`config.mk`:
```
export PLATFORM = ihp-sg13g2
export DESIGN_NAME = regfile_mp
export DESIGN_NICKNAME = d
export VERILOG_FILES = /design/src/rtl/regfile_pkg.sv /design/src/rtl/regfile_scoreboard.sv /design/src/rtl/regfile_mp.sv
export SDC_FILE = /design/constraint.sdc
export NUM_CORES = 2
export LEC_CHECK = 0
export ABC_AREA = 1
export BUFFER_PORTS_ARGS = -buffer_cell sg13g2_buf_4
export CAP_MARGIN = 10
export CORE_MARGIN = 25
export CORE_UTILIZATION = 24
export CTS_BUF_LIST = sg13g2_buf_8
export DETAILED_ROUTE_END_ITERATION = 12
export PLACE_DENSITY = 0.36
export SYNTH_ARGS = -nofsm -noshare
export SYNTH_HDL_FRONTEND = slang
export SYNTH_SLANG_ARGS = --single-unit
```
`constraint.sdc`:
```
create_clock -name clk -period 2 [get_ports clk]
set_clock_uncertainty 0.2 [all_clocks]
set_input_delay 0.3 -clock clk [delete_from_list [all_inputs] [get_ports clk]]
set_output_delay 0.3 -clock clk [all_outputs]
set_load 0.05 [all_outputs]
```
`src/rtl/regfile_pkg.sv`:
```
// Shared constants and helpers for the multi-port MIPS register file.
package regfile_pkg;

    localparam int RF_DWIDTH    = 32;
    localparam int RF_DEPTH     = 32;
    localparam int RF_NRD       = 2;
    localparam int RF_ZERO_ADDR = 0;

    // Address width for a given register count; never narrower than one bit.
    function automatic int rf_addr_width(input int depth);
        return (depth > 1) ? $clog2(depth) : 1;
    endfunction

endpackage

```
`src/rtl/regfile_scoreboard.sv`:
```
// Pending-write bitmap: decode reserves a register, either writeback port releases it.
module regfile_scoreboard
    import regfile_pkg::*;
#(
    parameter int DEPTH = RF_DEPTH,
    parameter int NRD   = RF_NRD,
    localparam int AW   = rf_addr_width(DEPTH)
) (
    input  logic            clk,
    input  logic            rst,
    input  logic            rsv_en,
    input  logic [AW-1:0]   rsv_addr,
    input  logic            clr0_en,
    input  logic [AW-1:0]   clr0_addr,
    input  logic            clr1_en,
    input  logic [AW-1:0]   clr1_addr,
    input  logic [NRD*AW-1:0] ra,
    output logic [NRD-1:0]  busy
);

    logic [DEPTH-1:0] pending_r;
    logic [DEPTH-1:0] pending_nxt_s;

    // Next pending state: a reservation beats a release on the same register.
    always_comb begin
        pending_nxt_s = pending_r;
        for (int i = 0; i < DEPTH; i++) begin
            if (i == RF_ZERO_ADDR) begin
                pending_nxt_s[i] = 1'b0;
            end else begin
                pending_nxt_s[i] = (rsv_en && (rsv_addr == AW'(i))) ||
                                   (pending_r[i] &&
                                    !(clr0_en && (clr0_addr == AW'(i))) &&
                                    !(clr1_en && (clr1_addr == AW'(i))));
            end
        end
    end

    // Pending bitmap register with synchronous reset.
    always_ff @(posedge clk) begin
        if (rst) begin
            pending_r <= {DEPTH{1'b0}};
        end else begin
            pending_r <= pending_nxt_s;
        end
    end

    // Busy lookup per read port; depends on registered state only.
    always_comb begin
        busy = {NRD{1'b0}};
        for (int i = 0; i < NRD; i++) begin
            busy[i] = pending_r[ra[i*AW +: AW]];
        end
    end

endmodule

```
`src/rtl/regfile_mp.sv`:
```
// N-read / 2-write register file with r0 hard-wired to zero and a pending-write scoreboard.
// Define REGFILE_BYPASS_EN to forward same-cycle write data to matching read ports.
module regfile_mp
    import regfile_pkg::*;
#(
    parameter int DWIDTH = RF_DWIDTH,
    parameter int DEPTH  = RF_DEPTH,
    parameter int NRD    = RF_NRD,
    localparam int AW    = rf_addr_width(DEPTH)
) (
    input  logic                  clk,
    input  logic                  rst,
    input  logic [NRD*AW-1:0]     ra,
    output logic [NRD*DWIDTH-1:0] rd,
    output logic [NRD-1:0]        rd_busy,
    input  logic                  we0,
    input  logic [AW-1:0]         wa0,
    input  logic [DWIDTH-1:0]     wd0,
    input  logic                  we1,
    input  logic [AW-1:0]         wa1,
    input  logic [DWIDTH-1:0]     wd1,
    input  logic                  rsv_en,
    input  logic [AW-1:0]         rsv_addr
);

    localparam logic [AW-1:0] ZERO_A = AW'(RF_ZERO_ADDR);

    (* ram_style = "distributed" *) logic [DWIDTH-1:0] regs_r [DEPTH];

    logic           wr0_s;
    logic           wr1_s;
    logic           rsv_s;
    logic [NRD-1:0] sb_busy_s;

    assign wr0_s = we0 && (wa0 != ZERO_A);
    assign wr1_s = we1 && (wa1 != ZERO_A);
    assign rsv_s = rsv_en && (rsv_addr != ZERO_A);

    // Storage update; port 1 is written last so it wins an address conflict.
    always_ff @(posedge clk) begin
        if (rst) begin
            for (int i = 0; i < DEPTH; i++) begin
                regs_r[i] <= {DWIDTH{1'b0}};
            end
        end else begin
            if (wr0_s) begin
                regs_r[wa0] <= wd0;
            end
            if (wr1_s) begin
                regs_r[wa1] <= wd1;
            end
        end
    end

    regfile_scoreboard #(
        .DEPTH (DEPTH),
        .NRD   (NRD)
    ) u_scoreboard (
        .clk       (clk),
        .rst       (rst),
        .rsv_en    (rsv_s),
        .rsv_addr  (rsv_addr),
        .clr0_en   (wr0_s),
        .clr0_addr (wa0),
        .clr1_en   (wr1_s),
        .clr1_addr (wa1),
        .ra        (ra),
        .busy      (sb_busy_s)
    );

    // Asynchronous read ports with optional write-through forwarding.
    always_comb begin
        rd      = {(NRD*DWIDTH){1'b0}};
        rd_busy = sb_busy_s;
        for (int i = 0; i < NRD; i++) begin
            if (ra[i*AW +: AW] == ZERO_A) begin
                rd[i*DWIDTH +: DWIDTH] = {DWIDTH{1'b0}};
            end
`ifdef REGFILE_BYPASS_EN
            else if (wr1_s && (wa1 == ra[i*AW +: AW])) begin
                rd[i*DWIDTH +: DWIDTH] = wd1;
                rd_busy[i]             = 1'b0;
            end else if (wr0_s && (wa0 == ra[i*AW +: AW])) begin
                rd[i*DWIDTH +: DWIDTH] = wd0;
                rd_busy[i]             = 1'b0;
            end
`endif
            else begin
                rd[i*DWIDTH +: DWIDTH] = regs_r[ra[i*AW +: AW]];
            end
        end
    end

endmodule

```
---- Yosys cells after proc, flatten, opt, wreduce, memory -nomap -nowiden ----
Memory sizes are Yosys's and may differ from the RTL's.
Index checks and enable logic that the tools add are counted.
word-level totals
  RAM bits ................................ 1,024
  output and inout bits ................... 66
  flip-flop bits (word level) ............. 32
  latch bits .............................. 0
  memories ................................ 1
  memory bits (read-only) ................. 0
  input port bits ......................... 94
cells by class
  shift operators ......................... 0
  bitwise gates (word level) .............. 0
  add/sub/neg operators ................... 0
  equality and inequality tests ........... 93
  multiplexer cells ....................... 20
  divide/modulo/power cells ............... 0
  order comparisons ....................... 2
  $mul .................................... 0
  reduce and logical (&&, ||, !) cells .... 258
memories
  name    words  width  read ports  clocked after Yosys merged registers in  write ports  line              text
  regs_r  32     32     2           0                                        32           regfile_mp.sv:28  (* ram_style = "distributed" *) logic [DWIDTH-1:0] regs_r [DEPTH];
operator list
  cell                  number
  $eq A5 B5 Y1 const B  48
  $logic_and A1 B1 Y1   158
  $mux W32              4
  $eq A5 B4 Y1 const B  24
  $reduce_or A32 Y1     2
  $logic_not A1 Y1      62
  $eq A5 B3 Y1 const B  12
  $logic_or A1 B1 Y1    31
  $eq A5 B2 Y1 const B  6
  $eq A5 B1 Y1 const B  3
  $reduce_bool A5 Y1    3
  $lt A5 B6 Y1 const B  2
  $mux W1               12
  $bmux W1 S5           2
  $logic_not A5 Y1      2
  $mux W5               2

---- Depth between registers and ports, before layout ----
  depth in word-level cells ............... 7
  gate-level depth with buffers ........... 14

---- By module ----
A second synthesis with hierarchy kept.
unflattened totals
  cell total of the unflattened synthesis .. 9,890
  area total of the unflattened synthesis .. 127,189.6 µm²
by module, submodules not included
  module              seq. area each (µm²)  cells an instance  area an instance (µm²)  instances
  regfile_mp          48,596.9              9,490              122,296.2               1
  regfile_scoreboard  1,518.7               400                4,893.4                 1

---- Worst setup path after synthesis ----
No wires, ideal clock.
  kind .................................... input to output
  from .................................... input port ra[0]
  to ...................................... output port rd[14]
  stages on the path ...................... 12
  arrival time ............................ 1.370 ns
  path buffers ............................ 5
  required time ........................... 1.500 ns
  path slack .............................. 0.130 ns
  cell sequence ........................... buf_8 -> inv_2 -> buf_8 -> nor2_2 -> buf_4 -> buf_8 -> buf_8 -> a21oi_1 -> nand3_1 -> nand3_1 -> nor2b_1 -> nor2_1
on the way
  cells in the longest elaborated chain, start to end .. 2
RTL lines
  what                                                        line              text
  start, declared                                             regfile_mp.sv:13  input logic [NRD*AW-1:0] ra,
  $mem_v2 Z32 W32 / $logic_not A5 Y1 (equally long branches)  -
  $mux W32 (*)                                                regfile_mp.sv:76  if (ra[i*AW +: AW] == ZERO_A) begin
  end, declared                                               regfile_mp.sv:14  output logic [NRD*DWIDTH-1:0] rd,
Mark *: on every way between the ends. The rest lies on a longest branch, timed or not.

---- Final worst setup path ----
  from .................................... input port ra[1]
  to ...................................... output port rd[24]
The elaborated chain is that of the path after synthesis.

==> impl_metrics.xml <==
<?xml version="1.0" encoding="UTF-8"?>
<metrics>
  <group name="final_layout">
    <metric name="final.fill_count" unit="">36600</metric>
    <metric name="area_of_the_multi_input_gates" unit="mm^2">0.0618</metric>
    <metric name="final-instance-count-excl-fill" unit="">12400</metric>
    <metric name="most_common_cell_after_layout_fill_and_taps_aside" unit="">sg13g2_nand2_1</metric>
    <metric name="final_cell_mix" unit="">1,485 x sg13g2_nand2_1, 1,302 x sg13g2_o21ai_1, 1,074 x sg13g2_buf_1</metric>
    <metric name="areaGrowthSynthToFinish" unit="%">28.2</metric>
    <metric name="post-route-util" unit="%">30.9</metric>
    <metric name="layout-drive-gt1-share" unit="%">22.4</metric>
    <metric name="finalNetCount" unit="">12500</metric>
    <metric name="area.sequential" unit="mm^2">0.0504</metric>
  </group>
  <group name="drt">
    <metric name="first_iter_violations" unit="">6281</metric>
    <metric name="antenna_violating_nets_post_route" unit="">0</metric>
    <metric name="route.detailed.vias_per_inst" unit="">6.41</metric>
    <metric name="totalWireLength" unit="um">568000</metric>
    <metric name="drt_first_pass_iters" unit="">7</metric>
    <metric name="avgRoutedWirePerCell" unit="um">45.8</metric>
    <metric name="drt_drc_violations_left" unit="">0</metric>
    <metric name="num_vias" unit="">79400</metric>
  </group>
  <group name="floorplanning">
    <metric name="die_h" unit="um">783</metric>
    <metric name="die_w" unit="um">783</metric>
    <metric name="start_util" unit="%">24.1</metric>
    <metric name="floorplan.rows" unit="">193</metric>
    <metric name="die_area" unit="mm^2">0.613</metric>
    <metric name="floorplan.tapcells" unit="">0</metric>
    <metric name="design.portCount" unit="">160</metric>
    <metric name="placeableCoreArea" unit="mm^2">0.534</metric>
  </group>
  <group name="worst_setup_path">
    <metric name="worstSetupPathType" unit="">in2out</metric>
    <metric name="timing.critical_path.buf_inv" unit="">9</metric>
    <metric name="critPathMostFrequentCell" unit="">sg13g2_buf_16</metric>
    <metric name="worst_path_dominant_cell_family" unit="">buffers and inverters</metric>
    <metric name="worstPathMaxFanout" unit="">7</metric>
    <metric name="required" unit="ns">1.50</metric>
    <metric name="critical_path.slowest_cell" unit="">sg13g2_nand3_1</metric>
    <metric name="element_type_at_the_critical_path_end" unit="">output pin</metric>
    <metric name="crit_path_max_incr_delay" unit="ns">0.28</metric>
    <metric name="worst_path_cell_trace" unit="">buf_16 &gt; buf_8 &gt; nor2_2 &gt; buf_16 &gt; buf_16 &gt; buf_16 &gt; buf_16 &gt; buf_16 &gt; buf_16 &gt; a21oi_2 &gt; nand3_1 &gt; nand3_1 &gt; nand2_1 &gt; nor2_2 &gt; nor2_2 &gt; buf_8</metric>
    <metric name="startpoint_type" unit="">input port</metric>
    <metric name="cp_data_arrival_time" unit="ns">1.85</metric>
  </group>
  <group name="pwr">
    <metric name="total_leakage_power" unit="uW">24.0</metric>
    <metric name="ir_drop" unit="mV">25.0</metric>
    <metric name="power_frac_seq" unit="%">56.4</metric>
    <metric name="sw_frac_of_total" unit="%">24.8</metric>
    <metric name="clockPowerShare" unit="%">25.5</metric>
    <metric name="total_switching_power" unit="uW">13000</metric>
    <metric name="power_density" unit="mW/mm^2">316</metric>
    <metric name="internal-power" unit="uW">39300</metric>
    <metric name="power.combinational.fraction" unit="%">18.0</metric>
  </group>
  <group name="synth">
    <metric name="biggest_area_consumer_among_synthesized_cells" unit="">sg13g2_dfrbpq_1</metric>
    <metric name="synthesis.yosys.warnings" unit="">1</metric>
    <metric name="post_synth.cell_area_avg" unit="um^2">13.3</metric>
    <metric name="dominantRegCellSynth" unit="">sg13g2_dfrbpq_1</metric>
    <metric name="yosys-top-cells-area" unit="">sg13g2_dfrbpq_1 39%, sg13g2_o21ai_1 9.2%, sg13g2_nand2_1 9.0%, sg13g2_a21oi_1 7.5%, sg13g2_a22oi_1 6.9%</metric>
    <metric name="share_of_the_synthesized_area_in_the_top_cell_type" unit="%">38.9</metric>
    <metric name="netlist-cell-type-count" unit="">29</metric>
    <metric name="ys_seq_area_share" unit="%">38.9</metric>
    <metric name="synth-seq-cells" unit="">1023</metric>
    <metric name="netlist_instances" unit="">9720</metric>
    <metric name="mappedNetlistArea" unit="mm^2">0.129</metric>
  </group>
  <group name="placement">
    <metric name="placement.io_buffers" unit="">159</metric>
    <metric name="post_place_setup_slack" unit="ns">-1.04</metric>
    <metric name="post_dp_hpwl" unit="um">459000</metric>
    <metric name="gp_congestion" unit="">0.529</metric>
    <metric name="post-place-cells" unit="">11900</metric>
  </group>
  <group name="sta">
    <metric name="fanout_violations" unit="">1</metric>
    <metric name="finalCritPeriodShare" unit="%">118</metric>
    <metric name="setup-violations-final" unit="">81</metric>
    <metric name="finalWorstPathRequiredPeriod" unit="ns">2.35</metric>
    <metric name="setup_ws" unit="ns">-0.353</metric>
    <metric name="report.final.hold_viol_count" unit="">0</metric>
    <metric name="slew_violations" unit="">0</metric>
    <metric name="max_freq" unit="MHz">425</metric>
    <metric name="worst_slew_pin_slew" unit="ns">0.396</metric>
    <metric name="holdWs" unit="ns">0.102</metric>
    <metric name="totalNegativeSetupSlack" unit="ns">-11.45</metric>
    <metric name="rsz0062_at_grt" unit="">true</metric>
    <metric name="timing.slew.headroom" unit="%">84.2</metric>
  </group>
  <group name="global_route">
    <metric name="initial_antenna_violation_count" unit="">18</metric>
    <metric name="globalRoute.totalOverflow" unit="">0</metric>
    <metric name="grt_max_degree" unit="">9</metric>
    <metric name="first_global_vias" unit="">77600</metric>
    <metric name="gr-usage-all-layers" unit="%">11.5</metric>
    <metric name="grt_pass1_wl" unit="um">754000</metric>
  </group>
  <group name="run_status">
    <metric name="outcome" unit="">complete, but fails checks</metric>
    <metric name="failing_checks" unit="">max-fanout violations, negative setup slack</metric>
  </group>
  <group name="clock_tree">
    <metric name="worstSkewPairLatency" unit="ns">0.49</metric>
    <metric name="deepest_level_of_the_cts_h_tree" unit="">5</metric>
    <metric name="tritoncts.num_buffers" unit="">172</metric>
    <metric name="cts_buffer_depth" unit="">4</metric>
    <metric name="cts_root_buf" unit="">sg13g2_buf_8</metric>
    <metric name="cts_tree" unit="">done</metric>
    <metric name="clkTransAtPathRegs" unit="ns">0.04</metric>
    <metric name="clock_sinks" unit="">1023</metric>
  </group>
  <group name="min_path">
    <metric name="min_path_type" unit="">reg2reg</metric>
  </group>
  <group name="job">
    <metric name="max_cap_viol_count" unit="">0</metric>
  </group>
</metrics>
==> routing by layer <==
metal / vias up / global-route usage (%) / routed length, um
Metal5: - / 0.0459 / 1290
Metal4: 107 / 0.769 / 30900
Metal3: 3161 / 20.3 / 275000
Metal2: 38300 / 25.3 / 261000
Metal1: 37800 / - / -
==> logic make-up (layout without fill, tap and decap cells) <==
family                 count (synthesis)  count (layout)  synth area share, %
AND/OR/NAND/NOR                     3558            3558                 22.5
AO/OA/AOI/OAI                       3204            3204                 23.7
buffers and inverters               1934            3583                 14.9
flip-flops                          1023            1023                 38.9
other                                  1            1027              0.00563
==> sequential cells by signal, summed over array words and instances, names as in the netlist <==
signal	cells
regs_r	992
u_scoreboard.pending_r	31
==> cell type report <==
class	instances	area share, %
Antenna cell	4	0.0132
Clock buffer	182	2.60
Clock inverter	18	0.0637
Inverter	789	2.93
Multi-Input combinational cell	6762	37.4
Sequential cell	1023	30.5
Tie cell	1023	4.49
Timing Repair Buffer	2594	22.0
==> Yosys cell counts, types with 7 or more instances <==
cell             count
sg13g2_nor2_2      179
sg13g2_a21oi_1    1071
sg13g2_buf_4       254
sg13g2_nand2_1    1601
sg13g2_nor3_2       15
sg13g2_a22oi_1     820
sg13g2_inv_1       742
sg13g2_nor2_1      583
sg13g2_buf_8       177
sg13g2_nand2b_1    183
sg13g2_nor2b_1      88
sg13g2_inv_4         7
sg13g2_nand4_1      39
sg13g2_inv_2        38
sg13g2_a21oi_2      11
sg13g2_nand2_2     116
sg13g2_nor3_1       63
sg13g2_buf_1       218
sg13g2_buf_16       22
sg13g2_dfrbpq_1   1023
sg13g2_nand3_1     679
sg13g2_buf_2       474
sg13g2_o21ai_1    1302
==> per-stage QoR <==
stage | total power (uW) | instance area (um^2)
2_1_floorplan | 33700 | 136000
3_3_place_gp | 38000 | 150000
3_5_place_dp | 37900 | 150000
4_1_cts | 51800 | 162000
5_1_grt | 53900 | 165000
6_report | 52300 | 165000
==> power by group through the flow <==
stage	Combinational [uW]	Sequential, uW	Clock, uW
after floorplan	4290	29400	0
after global placement	8260	29700	0
after detailed placement	8240	29700	0
after CTS	9020	29500	13300
after global routing	10100	29600	14200
final	9430	29500	13300
==> path summary, 6_finish.rpt <==
kind / cells past startpoint / to / slack [ns] / start
min: 2 / regs_r[7][21]$_DFFE_PP_ / 0.10 / regs_r[7][21]$_DFFE_PP_
min reg2reg: 2 / regs_r[7][21]$_DFFE_PP_ / 0.10 / regs_r[7][21]$_DFFE_PP_
max: 16 / rd[24] / -0.35 / ra[1]
max reg2reg: 5 / u_scoreboard.pending_r[1]$_SDFF_PP0_ / 0.83 / u_scoreboard.pending_r[1]$_SDFF_PP0_
==> timing repair <==
item | in CTS | in global routing
gates resized for setup | 823 | 518
pin swaps | 249 | 283
endpoints found under the setup margin | 66 | 80
endpoints found under the hold margin | 755 | 4
setup buffers | 110 | 123
hold buffers | 113 | 6
cloned | 0 | 0
==> worst min-delay path, delay by kind of cell, from the launching register on <==
family,cells,cell delay (ns)
flip-flops,1,0.17
AO/OA/AOI/OAI,1,0.05
buffers and inverters,1,0.04
No activity file was read; power rests on OpenSTA's default activity.
